===== src/rtl/crp16_mux_pkg.sv =====
// Shared constants, FSM state type and index-width helpers for the CRP16
// streaming multiplexer family.
package crp16_mux_pkg;

    localparam int MODE_FIXED = 0;
    localparam int MODE_RR    = 1;

    typedef enum logic [0:0] {
        ST_ARB    = 1'b0,
        ST_LOCKED = 1'b1
    } mux_state_e;

    // Ceiling log2 for elaboration-time sizing; clog2(1) = 0.
    function automatic int clog2(input int n);
        int r;
        int p;
        r = 0;
        p = 1;
        while (p < n) begin
            p = p * 2;
            r = r + 1;
        end
        return r;
    endfunction

    // Index width never collapses to zero bits.
    function automatic int idx_width(input int n);
        return (clog2(n) < 1) ? 1 : clog2(n);
    endfunction

endpackage


===== src/rtl/rr_priority_picker.sv =====
// Combinational rotating-priority encoder: the first set request at or after
// `start` (wrapping at n-1 -> 0) wins.
module rr_priority_picker #(
    parameter int n = 4,
    parameter int w = 2
) (
    input  logic [n-1:0] req,
    input  logic [w-1:0] start,
    output logic [n-1:0] grant,
    output logic [w-1:0] idx,
    output logic         any
);

    function automatic int wrap_idx(input int base, input int off);
        int s;
        s = base + off;
        return (s >= n) ? (s - n) : s;
    endfunction

    // Scan offsets from farthest to nearest so the nearest requester overwrites.
    always_comb begin
        idx = {w{1'b0}};
        any = 1'b0;
        for (int i = n - 1; i >= 0; i--) begin
            if (req[w'(wrap_idx(int'(start), i))]) begin
                idx = w'(wrap_idx(int'(start), i));
                any = 1'b1;
            end else begin
                idx = idx;
                any = any;
            end
        end
    end

    // Expand the winning index to a one-hot grant vector.
    always_comb begin
        grant = {n{1'b0}};
        for (int k = 0; k < n; k++) begin
            grant[k] = any & (idx == w'(k));
        end
    end

endmodule


===== src/rtl/rr_stream_mux.sv =====
// N-to-1 valid/ready stream multiplexer with fixed or round-robin arbitration,
// optional packet lock, and a one-entry registered output stage.
module rr_stream_mux
    import crp16_mux_pkg::*;
#(
    parameter int bits     = 16,
    parameter int channels = 16,
    parameter int mode     = 1,
    parameter int packet   = 0
) (
    input  logic                                clock,
    input  logic                                resetn,
    input  logic [channels*bits-1:0]            in_data,
    input  logic [channels-1:0]                 in_last,
    input  logic [channels-1:0]                 in_valid,
    output logic [channels-1:0]                 in_ready,
    output logic [bits-1:0]                     out_data,
    output logic                                out_last,
    output logic [idx_width(channels)-1:0]      out_channel,
    output logic                                out_valid,
    input  logic                                out_ready
);

    localparam int IW = idx_width(channels);

    mux_state_e          state_r;
    mux_state_e          state_nxt_s;
    logic [IW-1:0]       lock_idx_r;
    logic [IW-1:0]       lock_idx_nxt_s;
    logic [IW-1:0]       ptr_r;
    logic [IW-1:0]       ptr_nxt_s;
    logic [IW-1:0]       start_s;

    logic [channels-1:0] pick_grant_s;
    logic [IW-1:0]       pick_idx_s;
    logic                pick_any_s;

    logic                load_s;
    logic [channels-1:0] ready_vec_s;
    logic [IW-1:0]       grant_idx_s;
    logic                grant_any_s;
    logic                xfer_s;
    logic [bits-1:0]     grant_data_s;
    logic                grant_last_s;

    // Fixed priority always searches from channel 0.
    always_comb begin
        if (mode == MODE_RR) begin
            start_s = ptr_r;
        end else begin
            start_s = {IW{1'b0}};
        end
    end

    rr_priority_picker #(
        .n (channels),
        .w (IW)
    ) u_picker (
        .req   (in_valid),
        .start (start_s),
        .grant (pick_grant_s),
        .idx   (pick_idx_s),
        .any   (pick_any_s)
    );

    // While locked only the owning channel may be granted, even if idle.
    always_comb begin
        ready_vec_s = {channels{1'b0}};
        grant_idx_s = pick_idx_s;
        grant_any_s = pick_any_s;
        case (state_r)
            ST_ARB: begin
                ready_vec_s = pick_grant_s;
            end
            ST_LOCKED: begin
                grant_idx_s = lock_idx_r;
                for (int k = 0; k < channels; k++) begin
                    ready_vec_s[k] = in_valid[k] & (lock_idx_r == IW'(k));
                end
                grant_any_s = |ready_vec_s;
            end
            default: begin
                grant_any_s = 1'b0;
            end
        endcase
    end

    assign load_s   = ~out_valid | out_ready;
    assign xfer_s   = load_s & grant_any_s;
    assign in_ready = load_s ? ready_vec_s : {channels{1'b0}};

    // Constant-index data/last mux keyed by the granted channel.
    always_comb begin
        grant_data_s = {bits{1'b0}};
        grant_last_s = 1'b0;
        for (int k = 0; k < channels; k++) begin
            if (grant_idx_s == IW'(k)) begin
                grant_data_s = in_data[k*bits +: bits];
                grant_last_s = in_last[k];
            end else begin
                grant_data_s = grant_data_s;
                grant_last_s = grant_last_s;
            end
        end
    end

    // Lock state and round-robin pointer next-state logic.
    always_comb begin
        state_nxt_s    = state_r;
        lock_idx_nxt_s = lock_idx_r;
        ptr_nxt_s      = ptr_r;
        case (state_r)
            ST_ARB: begin
                if ((packet != 0) && xfer_s && !grant_last_s) begin
                    state_nxt_s    = ST_LOCKED;
                    lock_idx_nxt_s = grant_idx_s;
                end else begin
                    state_nxt_s    = ST_ARB;
                end
                if ((mode == MODE_RR) && xfer_s) begin
                    ptr_nxt_s = (grant_idx_s == IW'(channels - 1)) ?
                                {IW{1'b0}} : (grant_idx_s + IW'(1));
                end else begin
                    ptr_nxt_s = ptr_r;
                end
            end
            ST_LOCKED: begin
                if (xfer_s && grant_last_s) begin
                    state_nxt_s = ST_ARB;
                end else begin
                    state_nxt_s = ST_LOCKED;
                end
            end
            default: begin
                state_nxt_s = ST_ARB;
            end
        endcase
    end

    // Arbitration state registers.
    always_ff @(posedge clock or negedge resetn) begin
        if (!resetn) begin
            state_r    <= ST_ARB;
            lock_idx_r <= {IW{1'b0}};
            ptr_r      <= {IW{1'b0}};
        end else begin
            state_r    <= state_nxt_s;
            lock_idx_r <= lock_idx_nxt_s;
            ptr_r      <= ptr_nxt_s;
        end
    end

    // One-entry output stage; a drain and a new load in one cycle keep it full.
    always_ff @(posedge clock or negedge resetn) begin
        if (!resetn) begin
            out_data    <= {bits{1'b0}};
            out_last    <= 1'b0;
            out_channel <= {IW{1'b0}};
            out_valid   <= 1'b0;
        end else if (xfer_s) begin
            out_data    <= grant_data_s;
            out_last    <= grant_last_s;
            out_channel <= grant_idx_s;
            out_valid   <= 1'b1;
        end else if (out_ready) begin
            out_valid   <= 1'b0;
        end else begin
            out_valid   <= out_valid;
        end
    end

endmodule


===== config.mk =====
export PLATFORM = asap7
export DESIGN_NAME = rr_stream_mux
export DESIGN_NICKNAME = d
export VERILOG_FILES = /design/src/rtl/crp16_mux_pkg.sv /design/src/rtl/rr_priority_picker.sv /design/src/rtl/rr_stream_mux.sv
export SDC_FILE = /design/constraint.sdc
export NUM_CORES = 1
export LEC_CHECK = 0
export BUFFER_PORTS_ARGS = -buffer_cell BUFx2_ASAP7_75t_R
export CORE_ASPECT_RATIO = 0.8
export CORE_MARGIN = 3
export CORE_UTILIZATION = 42
export CORNER = BC
export DETAILED_ROUTE_END_ITERATION = 8
export GPL_TIMING_DRIVEN = 0
export PLACE_DENSITY = 0.74
export SLEW_MARGIN = 20
export SYNTH_ARGS = -nofsm -noshare
export SYNTH_HDL_FRONTEND = slang
export SYNTH_HIERARCHICAL = 1
export SYNTH_MINIMUM_KEEP_SIZE = 0
export SYNTH_SLANG_ARGS = --single-unit
export TNS_END_PERCENT = 5

===== constraint.sdc =====
# times in ps, capacitances in fF
create_clock -name clock -period 810 [get_ports clock]
set_input_delay 243 -clock clock [delete_from_list [all_inputs] [get_ports clock]]
set_output_delay 243 -clock clock [all_outputs]
set_load 0.5 [all_outputs]

* After elaboration in Yosys (flattened, before gate mapping)
Index checks and enable logic that the tools add are counted.
** Operators by class
- Add/sub/neg operators :: 32
- $lt $le $gt $ge :: 32
- Eq/ne operators :: 30
- Muxes and demuxes :: 137
- Bitwise operators :: 20
- Reduce and logical (&&, ||, !) cells :: 5
** Operator list (count)
- 2-to-1 mux 16 bit :: 17
- 2-to-1 mux 4 bit :: 34
- < comparator 4 x 6 -> 1 bit (second input constant) :: 16
- >= comparator 5 bit (second input constant) :: 15
- 2-to-1 mux 1 bit :: 68
- binary-select mux 1 bit (select 4 bit) :: 16
- == test 4 bit (second input constant) :: 16
- subtractor 4 x 1 -> 4 bit (second input constant) :: 16
- adder 4 x 4 -> 5 bit (second input constant) :: 8
- == test 4 x 3 -> 1 bit (second input constant) :: 8
- one-hot mux 16 bit (2 select lines) :: 1
- adder 4 x 3 -> 5 bit (second input constant) :: 4
- bitwise AND 1 bit :: 17
- == test 4 x 2 -> 1 bit (second input constant) :: 4
- adder 4 x 2 -> 5 bit (second input constant) :: 2
- == test 4 x 1 -> 1 bit (second input constant) :: 2
- zero test 4 bit :: 2
- adder 4 x 1 -> 5 bit (second input constant) :: 1
- >= comparator 4 x 5 -> 1 bit (second input constant) :: 1
- adder 4 x 1 -> 4 bit (second input constant) :: 1
- NOT 1 bit :: 2
- one-hot mux 1 bit (2 select lines) :: 1
- AND reduction 2 bit :: 1
- nonzero test 2 bit :: 1
- other kinds (2) :: 2
** Storage, ports and cells
- Bits in registers :: 27
- Input bits :: 291
- Output and inout port bits :: 38
- Word-level logic and storage cells :: 262

* Logic depth before layout (Yosys ltp)
Gate-level depths: netlist (run 1).
- Depth in word-level cells :: 43
- Depth in mapped cells :: 25

* By module
Netlist (run 1), hierarchy kept.
** By module, submodules not included
- rr_stream_mux :: instances 1, cells each 409, area an instance 50.243 sq um, sequential area each 10.235 sq um
- rr_priority_picker :: instances 1, cells each 403, area an instance 40.795 sq um, sequential area each 0.000 sq um

* Least setup slack after synthesis (run 1)
Ideal clock, no wire load.
- Path kind :: input to output
- Start :: in in_valid[2]
- End :: out in_ready[0]
- Arrival :: 539.5 ps
- Required time :: 567.0 ps
- Path slack :: 27.5 ps
- Stages :: 16
- Buffers on the path :: 2
- Path through :: NAND2x1 > OA211x2 > OR3x1 > OA211x2 > OA211x2 > BUFx3 > AO21x1 > OR3x1 > OA211x2 > OA21x2 > BUFx6f > NAND2x1 > NOR3x2 > AND2x2 > AO21x1 > OA21x2
** On the way
- Longest elaborated chain between the ends :: 23
- Elaborated cells between the ends (all ways) :: 84
- Classes of those cells :: mux: 82; bitwise: 1; reduce/logical: 1
** RTL lines
- start: declaration :: RTL line rr_stream_mux.sv:15 : input logic [channels-1:0] in_valid,
- binary-select mux 1 bit (select 4 bit) :: RTL line rr_priority_picker.sv:25 : if (req[w'(wrap_idx(int'(start), i))]) begin
- 2-to-1 mux 1 bit (not written as such) (2 in a row) :: RTL line rr_priority_picker.sv:25
- 2-to-1 mux 4 bit (16 in a row) :: RTL line rr_priority_picker.sv:25
- zero test 4 bit :: RTL line rr_priority_picker.sv:39 : grant[k] = any & (idx == w'(k));
- bitwise AND 1 bit (*) :: RTL line rr_priority_picker.sv:39
- named net pick_grant_s[0] :: RTL line rr_stream_mux.sv:34 : logic [channels-1:0] pick_grant_s;
- one-hot mux 16 bit (2 select lines) (*) :: RTL line rr_stream_mux.sv:71 : case (state_r)
- 2-to-1 mux 16 bit (*) :: RTL line rr_stream_mux.sv:90 : assign in_ready = load_s ? ready_vec_s : {channels{1'b0}};
- end: declaration :: RTL line rr_stream_mux.sv:16 : output logic [channels-1:0] in_ready,
Mark *: on every way through the listed nets, which the timed path passes. The rest lies on a longest branch. The select of a mux whose other input is x is not followed.

* Final worst setup path (run 1)
- Start :: in in_valid[0]
- End :: out in_ready[0]
The elaborated chain is that of the path after synthesis.

==> results.md, run 1 <==
* Result of the run: finished, final reports clean
* Worst endpoint required time at 567 ps
* Achievable frequency at 1250 MHz
* Inserted Diodes at 0
* Placed Cells at 1260
* Part of the cycle the worst path needs at 98.9%
* Mean cell area of the mapped netlist at 0.112 um^2
* # port buffers at 328
* Hold path depth at 1
* Hold_buf cts at 0
* Antenna Violating Nets Remaining at 0
* Growth of design area from synthesis to finish at 31.9%
* Routed via count divided by cell count at 8.88
* CTS tree: built
* Flop-to-flop setup slack at 281 ps
* Routed wire per std cell at 3.74 um
* Ys async rst share at 100%
* Worst Setup Path Type: input pin to output port
* Multi-input gate area in the final layout at 71.7 um^2
* Tot GR Track Use at 12.2%
* Hpwl dp at 4.12 mm
* Fraction of post-synthesis cell area in the top cell type by area at 11.2%
* Final setup viols at 0
* Unique masters post-synth at 51
* Count of TritonRoute iterations in the first routing pass at 5
* Net count of the finished layout at 1469
* Fraction of final layout cells sized beyond drive strength 1 at 58.5%
* Beginning of the worst hold path: out_data[9]
* Initial core utilization at 43.7%
* Iteration-0 DRC count of the detailed router at 347
* Vias in the first global route at 9477
* Final Max Tran Viols at 0
* CTS Root Cell: BUFx4
* Count of endpoints failing hold in the final timing report at 0
* Cell area after synthesis at 91.0 um^2
* Minimum period implied by the final worst setup slack at 801 ps
* Floorplan die width at 22.5 um
* CTS Sinks at 27
* Launching point of the worst reg2reg path: ptr_r[0]
* Worst Tran Pin Value at 99.2 ps
* Filler cell count in the final layout at 1238
* Main synth FF type: DFFASRHQNx1
* Biggest area consumer among synthesized cells: DFFASRHQNx1
* Fin Setup TNS at 0 ps
* Worst setup SP type: input pin
* Routability Congestion at 0.647
* Number of buffers created by CTS at 3
* Depth of the most critical reg-to-reg path at 22
* H-tree depth at 1
* WL final at 4.75 mm
* Endpoint arrival time on the critical path at 558 ps
* Crit path max fanout at 7
* Number of max-cap violations at 0
* Worst Hold Path EP: out_data[9]
* Type of element capturing the critical path: output port
* Clock Pin Slew Worst Setup and Hold Paths at 21 ps
* Maximum buffer depth of the clock tree at 2
* Sequential-to-total area share from yosys stat at 11.2%
* Die Y at 19.2 um
* Count of non-filler cells in the finished layout at 1271
* Min-Delay Path Class: flop to flop
* Total DRC errors in the routed layout at 0
* Remaining Overflow, GRT at 0
* Worst clock skew at 2.44 ps
* Reg-to-reg critical path endpoint: out_data[0]
* Sequential cell area in the final layout at 10.2 um^2
* Top cells by area in the synthesized netlist: DFFASRHQNx1 11%, AO32x1 11%, OA21x2 6.8%
* Count of yosys warnings during synthesis at 33
* Total via count after detailed routing at 11300
* Instance count of the mapped netlist at 812
* # rows at 47
* Number of ports placed on the die boundary at 329
* RSZ-0062 raised after global routing: no
* Global-route wire length before repair at 6.33 mm
* Max transition margin at 69.0%
* Placeable core region at 208 um^2
* Worst hold-check slack at 39.9 ps
* Register bit count reported by yosys at 27
* Maximum number of pins on one net before global-route repair at 28
* Floorplan die area at 431 um^2
* Worst-skew pair later-pin latency at 43 ps
## cells by family after synthesis
| family | Yosys count | share of synthesized area (%) |
|---|---|---|
| AO/OA/AOI/OAI | 352 | 45.9 |
| XOR/XNOR | 19 | 3.38 |
| AND/OR/NAND/NOR | 282 | 29.3 |
| buffers and inverters | 131 | 10.1 |
| other | 1 | 0.0480 |
| flip-flops | 27 | 11.2 |
## Yosys cell counts, types with 14 or more instances
library cell	n
AND2x2	64
AND3x1	35
AO21x1	56
AO222x2	22
AO32x1	84
AOI21x1	16
BUFx2	38
DFFASRHQNx1	27
INVx1	57
NAND2x1	37
NOR2x1	19
OA211x2	45
OA21x2	61
OA22x2	18
OR3x1	56
OR4x1	22
XNOR2x2	14
## flip-flops by register name, summed over array words and instances (netlist names)
| name | cells |
|---|---|
| out_valid | 1 |
| out_channel | 4 |
| ptr_r | 4 |
| state_r | 1 |
| out_last | 1 |
| out_data | 16 |
## critical path: stages
cell     delay (ps)
BUFx3            15
NAND2x1           8
OA211x2          31
OR3x1            25
AO21x1           19
OA21x2           14
BUFx3            17
AND2x2           17
OA211x2          21
OR5x1            30
AO21x2           23
AO21x2           23
NOR3x2            9
AND2x2           15
AO21x1           13
OA21x2           16
BUFx2            13
## per-layer routing
layer  vias up  wire, um  GRT usage [%]
M6           0        14              0
M5          17       773           10.9
M2        5609      1350           24.7
M4         349      1050           9.12
M1        3880         -              -
M7           -         0              0
M3        1430      1570           17.2
## repair_timing
action / in CTS / in global routing
setup buffers: 3 / 6
gates resized for setup: 2 / 4
endpoints found under the hold margin: 0 / 0
setup endpoints to repair: 1 / 1
pin swaps: 3 / 8
## worst max path at each step
| stage | from | endpoint | slack, ps | depth (start not counted) |
|---|---|---|---|---|
| finish | in_valid[0] | in_ready[0] | 9 | 17 |
| CTS | in_valid[0] | in_ready[0] | 0.7 | 17 |
| global route | in_valid[0] | in_ready[0] | 2 | 16 |
| floorplan | in_valid[2] | in_ready[0] | 27 | 16 |
| detailed placement | in_valid[0] | in_ready[0] | -27 | 18 |
| global placement | in_valid[0] | in_ready[0] | -26 | 18 |
## cells in the final DEF (no fill, tap or decap), types with 4 or more instances in the layout
cell type    instances
BUFx2              365
AO32x1              84
AND2x2              64
OA21x2              61
INVx1               57
OR3x1               56
AO21x1              52
OA211x2             45
NAND2x1             36
AND3x1              35
DFFASRHQNx1         27
TIEHIx1             27
OR4x1               22
AO222x2             22
BUFx3               20
NOR2x1              19
OA22x2              18
AOI21x1             16
XNOR2x2             14
OR2x2               13
OAI21x1             12
AO21x2              10
AND4x1              10
BUFx6f               9
AO221x1              8
INVx2                7
AOI211x1             6
AO22x1               6
AND2x4               5
BUFx4f               5
AND3x2               4
NOR2x2               4
## metrics by stage
stage | instance area, um^2 | worst slack [ps] | util, %
after global routing | 120 | 1.59 | 57.7
final | 120 | 8.57 | 57.7
after detailed placement | 119 | -26.7 | 57.0
after CTS | 120 | 0.653 | 57.4
after floorplan | 92.2 | 27.5 | -
after global placement | 119 | -25.8 | 57.0
## cell type report
cell class	instances	share of cell area, %
Timing Repair Buffer	337	20.6
Sequential cell	27	8.52
Multi-Input combinational cell	653	59.7
Tie cell	27	0.983
Inverter	65	2.48
Tap cell	94	2.28
Clock buffer	4	0.449
Buffer	64	5.00
Power of run 1 is not shown: default switching activity piles up to over one toggle a cycle in this logic, so the estimate is an artifact.
==> run 2, diff against run 1 <==
--- a/config.mk
+++ b/config.mk
@@ -8,11 +8,11 @@
 export BUFFER_PORTS_ARGS = -buffer_cell BUFx2_ASAP7_75t_R
 export CORE_ASPECT_RATIO = 0.8
 export CORE_MARGIN = 3
-export CORE_UTILIZATION = 42
+export CORE_UTILIZATION = 45
 export CORNER = BC
 export DETAILED_ROUTE_END_ITERATION = 8
 export GPL_TIMING_DRIVEN = 0
-export PLACE_DENSITY = 0.74
+export PLACE_DENSITY = 0.78
 export SLEW_MARGIN = 20
 export SYNTH_ARGS = -nofsm -noshare
 export SYNTH_HDL_FRONTEND = slang
==> results.md, run 2 (synthesized netlist as in run 1, its figures left out) <==
* Initial core utilization at 46.2%
* Result of the run: finished, final reports clean
* Global-route wire length before repair at 6.26 mm
* # rows at 46
* Growth of design area from synthesis to finish at 31.7%
* Clock Pin Slew Worst Setup and Hold Paths at 24 ps
* Endpoint arrival time on the critical path at 563 ps
* Type of element capturing the critical path: output port
* Number of buffers created by CTS at 3
* Reg with most FFs: out_data
* Fraction of final layout cells sized beyond drive strength 1 at 58.3%
* Count of TritonRoute iterations in the first routing pass at 4
* Worst Tran Pin Value at 101 ps
* Flop-to-flop setup slack at 280 ps
* Routed via count divided by cell count at 8.88
* CTS Sinks at 27
* Filler cell count in the final layout at 1191
* Count of endpoints failing hold in the final timing report at 0
* Cell type of the slowest stage on the worst timing path: OA211x2
* Worst clock skew at 2.87 ps
* Final setup viols at 0
* WL final at 4.69 mm
* Count of non-filler cells in the finished layout at 1269
* Remaining Overflow, GRT at 0
* Reg-to-reg critical path endpoint: out_data[14]
* Floorplan die width at 21.9 um
* Net count of the finished layout at 1469
* Min-Delay Path Class: flop to flop
* Total DRC errors in the routed layout at 0
* H-tree depth at 1
* Maximum number of pins on one net before global-route repair at 28
* Total via count after detailed routing at 11300
* Launching point of the worst reg2reg path: ptr_r[0]
* Max transition margin at 68.6%
* Beginning of the worst hold path: out_data[9]
* Largest stage delay, worst path at 30 ps
* # port buffers at 328
* Floorplan die area at 410 um^2
* Hold path depth at 1
* CTS Root Cell: BUFx4
* Max FFs per register at 16
* Critical path cell sequence: BUFx3, NAND2x1, OA211x2, OR3x1, OA211x2, OA211x2, AO21x1, OR3x1, OA211x2, OA21x2, BUFx6f, NAND2x2, NOR3x2, AND2x2, AO21x1, OA21x2, BUFx2
* Vias in the first global route at 9519
* Crit path max fanout at 9
* Biggest registers after layout: out_data: 16 flops, out_channel: 4 flops, ptr_r: 4 flops
* WL M4 at 1.11 mm
* Worst endpoint required time at 567 ps
* Number of max-cap violations at 0
* CP most frequent cell: OA211x2
* Minimum period implied by the final worst setup slack at 806 ps
* Worst setup SP type: input pin
* Tot GR Track Use at 12.7%
* Worst-skew pair later-pin latency at 44 ps
* Final Max Tran Viols at 0
* Worst Setup Path Type: input pin to output port
* Placed Cells at 1258
* Placeable core region at 197 um^2
* M3 Routed Length at 1.56 mm
* Routability Congestion at 0.698
* Die Y at 18.7 um
* Maximum buffer depth of the clock tree at 2
* Commonest non-fill, non-tap cells in the layout: 365 x BUFx2, 84 x AO32x1, 64 x AND2x2
* Achievable frequency at 1240 MHz
* M2 layer wirelength in the final routing at 1.27 mm
* Hold_buf cts at 0
* Commonest non-fill, non-tap cell in the layout: BUFx2
* Part of the cycle the worst path needs at 99.5%
* Iteration-0 DRC count of the detailed router at 378
* Hpwl dp at 4.07 mm
* CTS tree: built
* Inserted Diodes at 0
* Number of ports placed on the die boundary at 329
* Antenna Violating Nets Remaining at 0
* Routed wire per std cell at 3.69 um
* Worst Hold Path EP: out_data[9]
* Depth of the most critical reg-to-reg path at 21
==> run 2: worst max-delay path: cells and delay by family <==
family,cells,cell delay [ps]
buffers and inverters,3,43
and+or+nand+nor,6,97
AOI/OAI and AO/OA,8,175
==> run 2: timing repair <==
action                     in CTS  in global routing
setup endpoints to repair       1                  1
pin swaps                       2                  2
setup buffers                   3                  5
hold endpoints to repair        0                  0
gates resized for setup         3                  1
==> run 2: layer usage <==
metal | GRT usage (%) | vias to the layer above
M1 | - | 3882
M6 | 0.442 | 2
M3 | 18.0 | 1505
M2 | 25.7 | 5517
M4 | 9.71 | 351
M5 | 10.2 | 14
M7 | 0 | -
==> run 2: area by class of cell <==
| type | instances | area [um^2] | area share (%) |
|---|---|---|---|
| multi-input cells | 653 | 71.6 | 59.8 |
| repair buffers | 336 | 24.6 | 20.5 |
| flip-flops and latches | 27 | 10.2 | 8.54 |
| plain buffers | 65 | 6.15 | 5.13 |
| inverters | 65 | 2.97 | 2.48 |
| well taps | 92 | 2.68 | 2.24 |
| tie cells | 27 | 1.18 | 0.985 |
| clock buffers | 3 | 0.306 | 0.255 |
| clock inverters | 1 | 0.0875 | 0.0730 |
==> run 2: metrics by stage <==
stage	hold slack [ps]	instance area [um^2]	util [%]	setup TNS [ps]	setup slack, ps
6_report	41.8	120	60.8	0	4.07
5_1_grt	43.2	120	60.8	-2.51	-2.51
4_1_cts	40.8	119	60.6	0	0.229
3_5_place_dp	40.6	119	60.2	-26.1	-26.1
3_3_place_gp	40.2	119	60.2	-24.5	-24.5
2_1_floorplan	37.2	92.2	-	0	27.5
==> run 2: worst max path at each step <==
stage / start / to / slack (ps)
finish: in_valid[0] / in_ready[0] / 4
floorplan: in_valid[2] / in_ready[0] / 27
global placement: in_valid[0] / in_ready[0] / -25
detailed placement: in_valid[0] / in_ready[0] / -26
global route: in_valid[0] / in_ready[0] / -3
CTS: in_valid[0] / in_ready[0] / 0.2
Power of run 2 is left out for the same reason.
==> run 3, diff against run 2 <==
--- a/config.mk
+++ b/config.mk
@@ -5,14 +5,16 @@
 export SDC_FILE = /design/constraint.sdc
 export NUM_CORES = 1
 export LEC_CHECK = 0
+export ABC_AREA = 1
 export BUFFER_PORTS_ARGS = -buffer_cell BUFx2_ASAP7_75t_R
-export CORE_ASPECT_RATIO = 0.8
+export CAP_MARGIN = 20
+export CORE_ASPECT_RATIO = 1.25
 export CORE_MARGIN = 3
 export CORE_UTILIZATION = 45
 export CORNER = BC
 export DETAILED_ROUTE_END_ITERATION = 8
 export GPL_TIMING_DRIVEN = 0
-export PLACE_DENSITY = 0.78
+export PLACE_DENSITY = 0.75
 export SLEW_MARGIN = 20
 export SYNTH_ARGS = -nofsm -noshare
 export SYNTH_HDL_FRONTEND = slang
==> results.md, run 3 <==
* Commonest non-fill, non-tap cells in the layout: 351 x BUFx2, 171 x NAND2x1, 142 x INVx1
* Max FFs per register at 16
* WL M4 at 759 um
* Maximum buffer depth of the clock tree at 2
* Resized Gates After CTS at 0
* Floorplan die area at 467 um^2
* Number of setup buffers added after CTS at 0
* Filler cell count in the final layout at 1427
* Worst setup SP type: input pin
* Fraction of final layout cells sized beyond drive strength 1 at 37.5%
* Inserted Diodes at 0
* WL final at 4.44 mm
* M3 Routed Length at 2.01 mm
* Unique masters post-synth at 35
* Routability Congestion at 0.640
* Max transition margin at 71.5%
* Number of buffers created by CTS at 3
* Top Family by Delay on Critical Path: simple AND/OR/NAND/NOR gates
* Instance count of the mapped netlist at 1035
* # port buffers at 328
* Reg with most FFs: out_data
* Biggest area consumer among synthesized cells: NAND2x1
* Initial core utilization at 46.4%
* Total DRC errors in the routed layout at 0
* Top cells by area in the synthesized netlist: NAND2x1 14%, DFFASRHQNx1 9.4%, AOI21x1 8.6%
* Count of yosys warnings during synthesis at 33
* Final Max Tran Viols at 0
* Maximum number of pins on one net before global-route repair at 28
* Cell area after synthesis at 109 um^2
* CP most frequent cell: NAND2x1
* Remaining Overflow, GRT at 0
* Hold_buf cts at 0
* CTS tree: built
* M2 layer wirelength in the final routing at 1.31 mm
* Global-route wire length before repair at 6.19 mm
* Fraction of post-synthesis cell area in the top cell type by area at 13.7%
* Tot GR Track Use at 10.8%
* H-tree depth at 1
* Worst clock skew at 2.70 ps
* Number of ports placed on the die boundary at 329
* Multi-input gate area in the final layout at 86.5 um^2
* Cell type of the slowest stage on the worst timing path: BUFx3
* Number of max-cap violations at 0
* Sequential-to-total area share from yosys stat at 9.35%
* Worst endpoint required time at 567 ps
* Antenna Violating Nets Remaining at 0
* Result of the run: finished, final reports clean
* Worst Tran Pin Value at 91.2 ps
* Endpoint arrival time on the critical path at 550 ps
* Vias in the first global route at 9854
* Utilization after layout at 58.7%
* RSZ-0062 raised after global routing: no
* # rows at 63
* Commonest cells in the synthesized netlist: 171 x NAND2x1, 142 x INVx1, 97 x NOR2x1
* CTS Root Cell: BUFx4
* Fin Setup TNS at 0 ps
* Count of endpoints failing hold in the final timing report at 0
* Floorplan die width at 19.9 um
* Routed wire per std cell at 2.92 um
* Minimum period implied by the final worst setup slack at 793 ps
* Commonest non-fill, non-tap cell in the layout: BUFx2
* Largest stage delay, worst path at 21 ps
* Net count of the finished layout at 1686
* Crit path max fanout at 5
* Routed via count divided by cell count at 7.06
* Iteration-0 DRC count of the detailed router at 218
* Type of element capturing the critical path: output port
* Min-Delay Path Class: flop to flop
* Placed Cells at 1515
* Sequential cell area in the final layout at 10.2 um^2
* Growth of design area from synthesis to finish at 26.7%
* Die Y at 23.4 um
* Total via count after detailed routing at 10700
* Hpwl dp at 4.00 mm
* Mean cell area of the mapped netlist at 0.106 um^2
* CTS Sinks at 27
* Main synth FF type: DFFASRHQNx1
* Placeable core region at 236 um^2
* Worst Setup Path Type: input pin to output port
* Worst-skew pair later-pin latency at 41 ps
* Count of TritonRoute iterations in the first routing pass at 4
* Register bit count reported by yosys at 27
* Count of non-filler cells in the finished layout at 1520
* Buf+Inv Stages, Crit Path at 4
* Biggest registers after layout: out_data: 16 flops, out_channel: 4 flops, ptr_r: 4 flops
* Most frequent cell after synthesis: NAND2x1
* Critical path cell sequence: BUFx2, NAND2x1, OAI21x1, NAND2x1, NAND2x1, NAND2x1, AOI21x1, INVx1, NAND2x1, AOI21x1, OAI21x1, NAND2x1, NAND2x1, NAND2x1, AOI21x1, OAI21x1, NAND2x1, AOI21x1, BUFx3, NAND2x2, NOR2x1, AND2x2, BUFx2
* Clock Pin Slew Worst Setup and Hold Paths at 21 ps
* Final setup viols at 0
* Ys async rst share at 100%
* Part of the cycle the worst path needs at 97.9%
* Achievable frequency at 1260 MHz
==> run 3: cell types whose count changed after synthesis, moves of 56 or more <==
cell,before,now
OR3x1,56,0
OAI21x1,12,74
NOR2x1,19,97
NAND2x1,37,171
AOI21x1,16,81
INVx1,57,142
AO32x1,84,0
==> run 3: kinds of logic (layout without fill, tap and decap cells) <==
logic type | after synthesis | after routing | share of synthesized area (%)
AO/OA/AOI/OAI | 341 | 341 | 37.1
XOR/XNOR | 10 | 10 | 1.47
buffers and inverters | 209 | 542 | 11.6
flip-flops | 27 | 27 | 9.35
other | 1 | 27 | 0.0400
AND/OR/NAND/NOR | 447 | 447 | 40.5
==> run 3: final cells by class <==
| type | count | area share, % |
|---|---|---|
| Buffer | 52 | 3.91 |
| Clock buffer | 4 | 0.273 |
| Inverter | 157 | 5.21 |
| Multi-Input combinational cell | 798 | 62.4 |
| Sequential cell | 27 | 7.38 |
| Tap cell | 126 | 2.65 |
| Tie cell | 27 | 0.852 |
| Timing Repair Buffer | 329 | 17.3 |
==> run 3: layer usage <==
metal / up-vias / GRT usage (%)
M7: - / 0
M6: 0 / 0
M5: 2 / 5.17
M4: 162 / 6.32
M3: 774 / 21.5
M2: 5674 / 19.8
M1: 4119 / -
==> run 3: worst paths after layout <==
kind / startpoint / endpoint / slack, ps / cells after the start
max reg2reg: ptr_r[0] / out_data[9] / 277 / 27
max in group asynchronous: resetn / ptr_r[2] / 578 / 1
min in group asynchronous: resetn / out_data[10] / 213 / 1
max: in_valid[0] / in_ready[6] / 17 / 23
min reg2reg: ptr_r[3] / ptr_r[3] / 39 / 1
min: ptr_r[3] / ptr_r[3] / 39 / 1
==> run 3: through the flow <==
step	area, um^2	hold slack [ps]	setup slack, ps
after floorplan	111	36.9	68.2
after global placement	138	38.5	15.6
after detailed placement	138	38.5	13.7
after CTS	139	38.7	13.1
after global routing	139	39.9	4.08
final	139	39.0	17.0
==> run 3: worst reg2reg max path: cells and delay by family (launching register included) <==
family | cells | stage delay (ps)
compound gates | 12 | 172
xor+xnor | 1 | 49
buf+inv | 8 | 156
flops | 1 | 42
simple gates | 6 | 100
Power of run 3 is left out for the same reason.
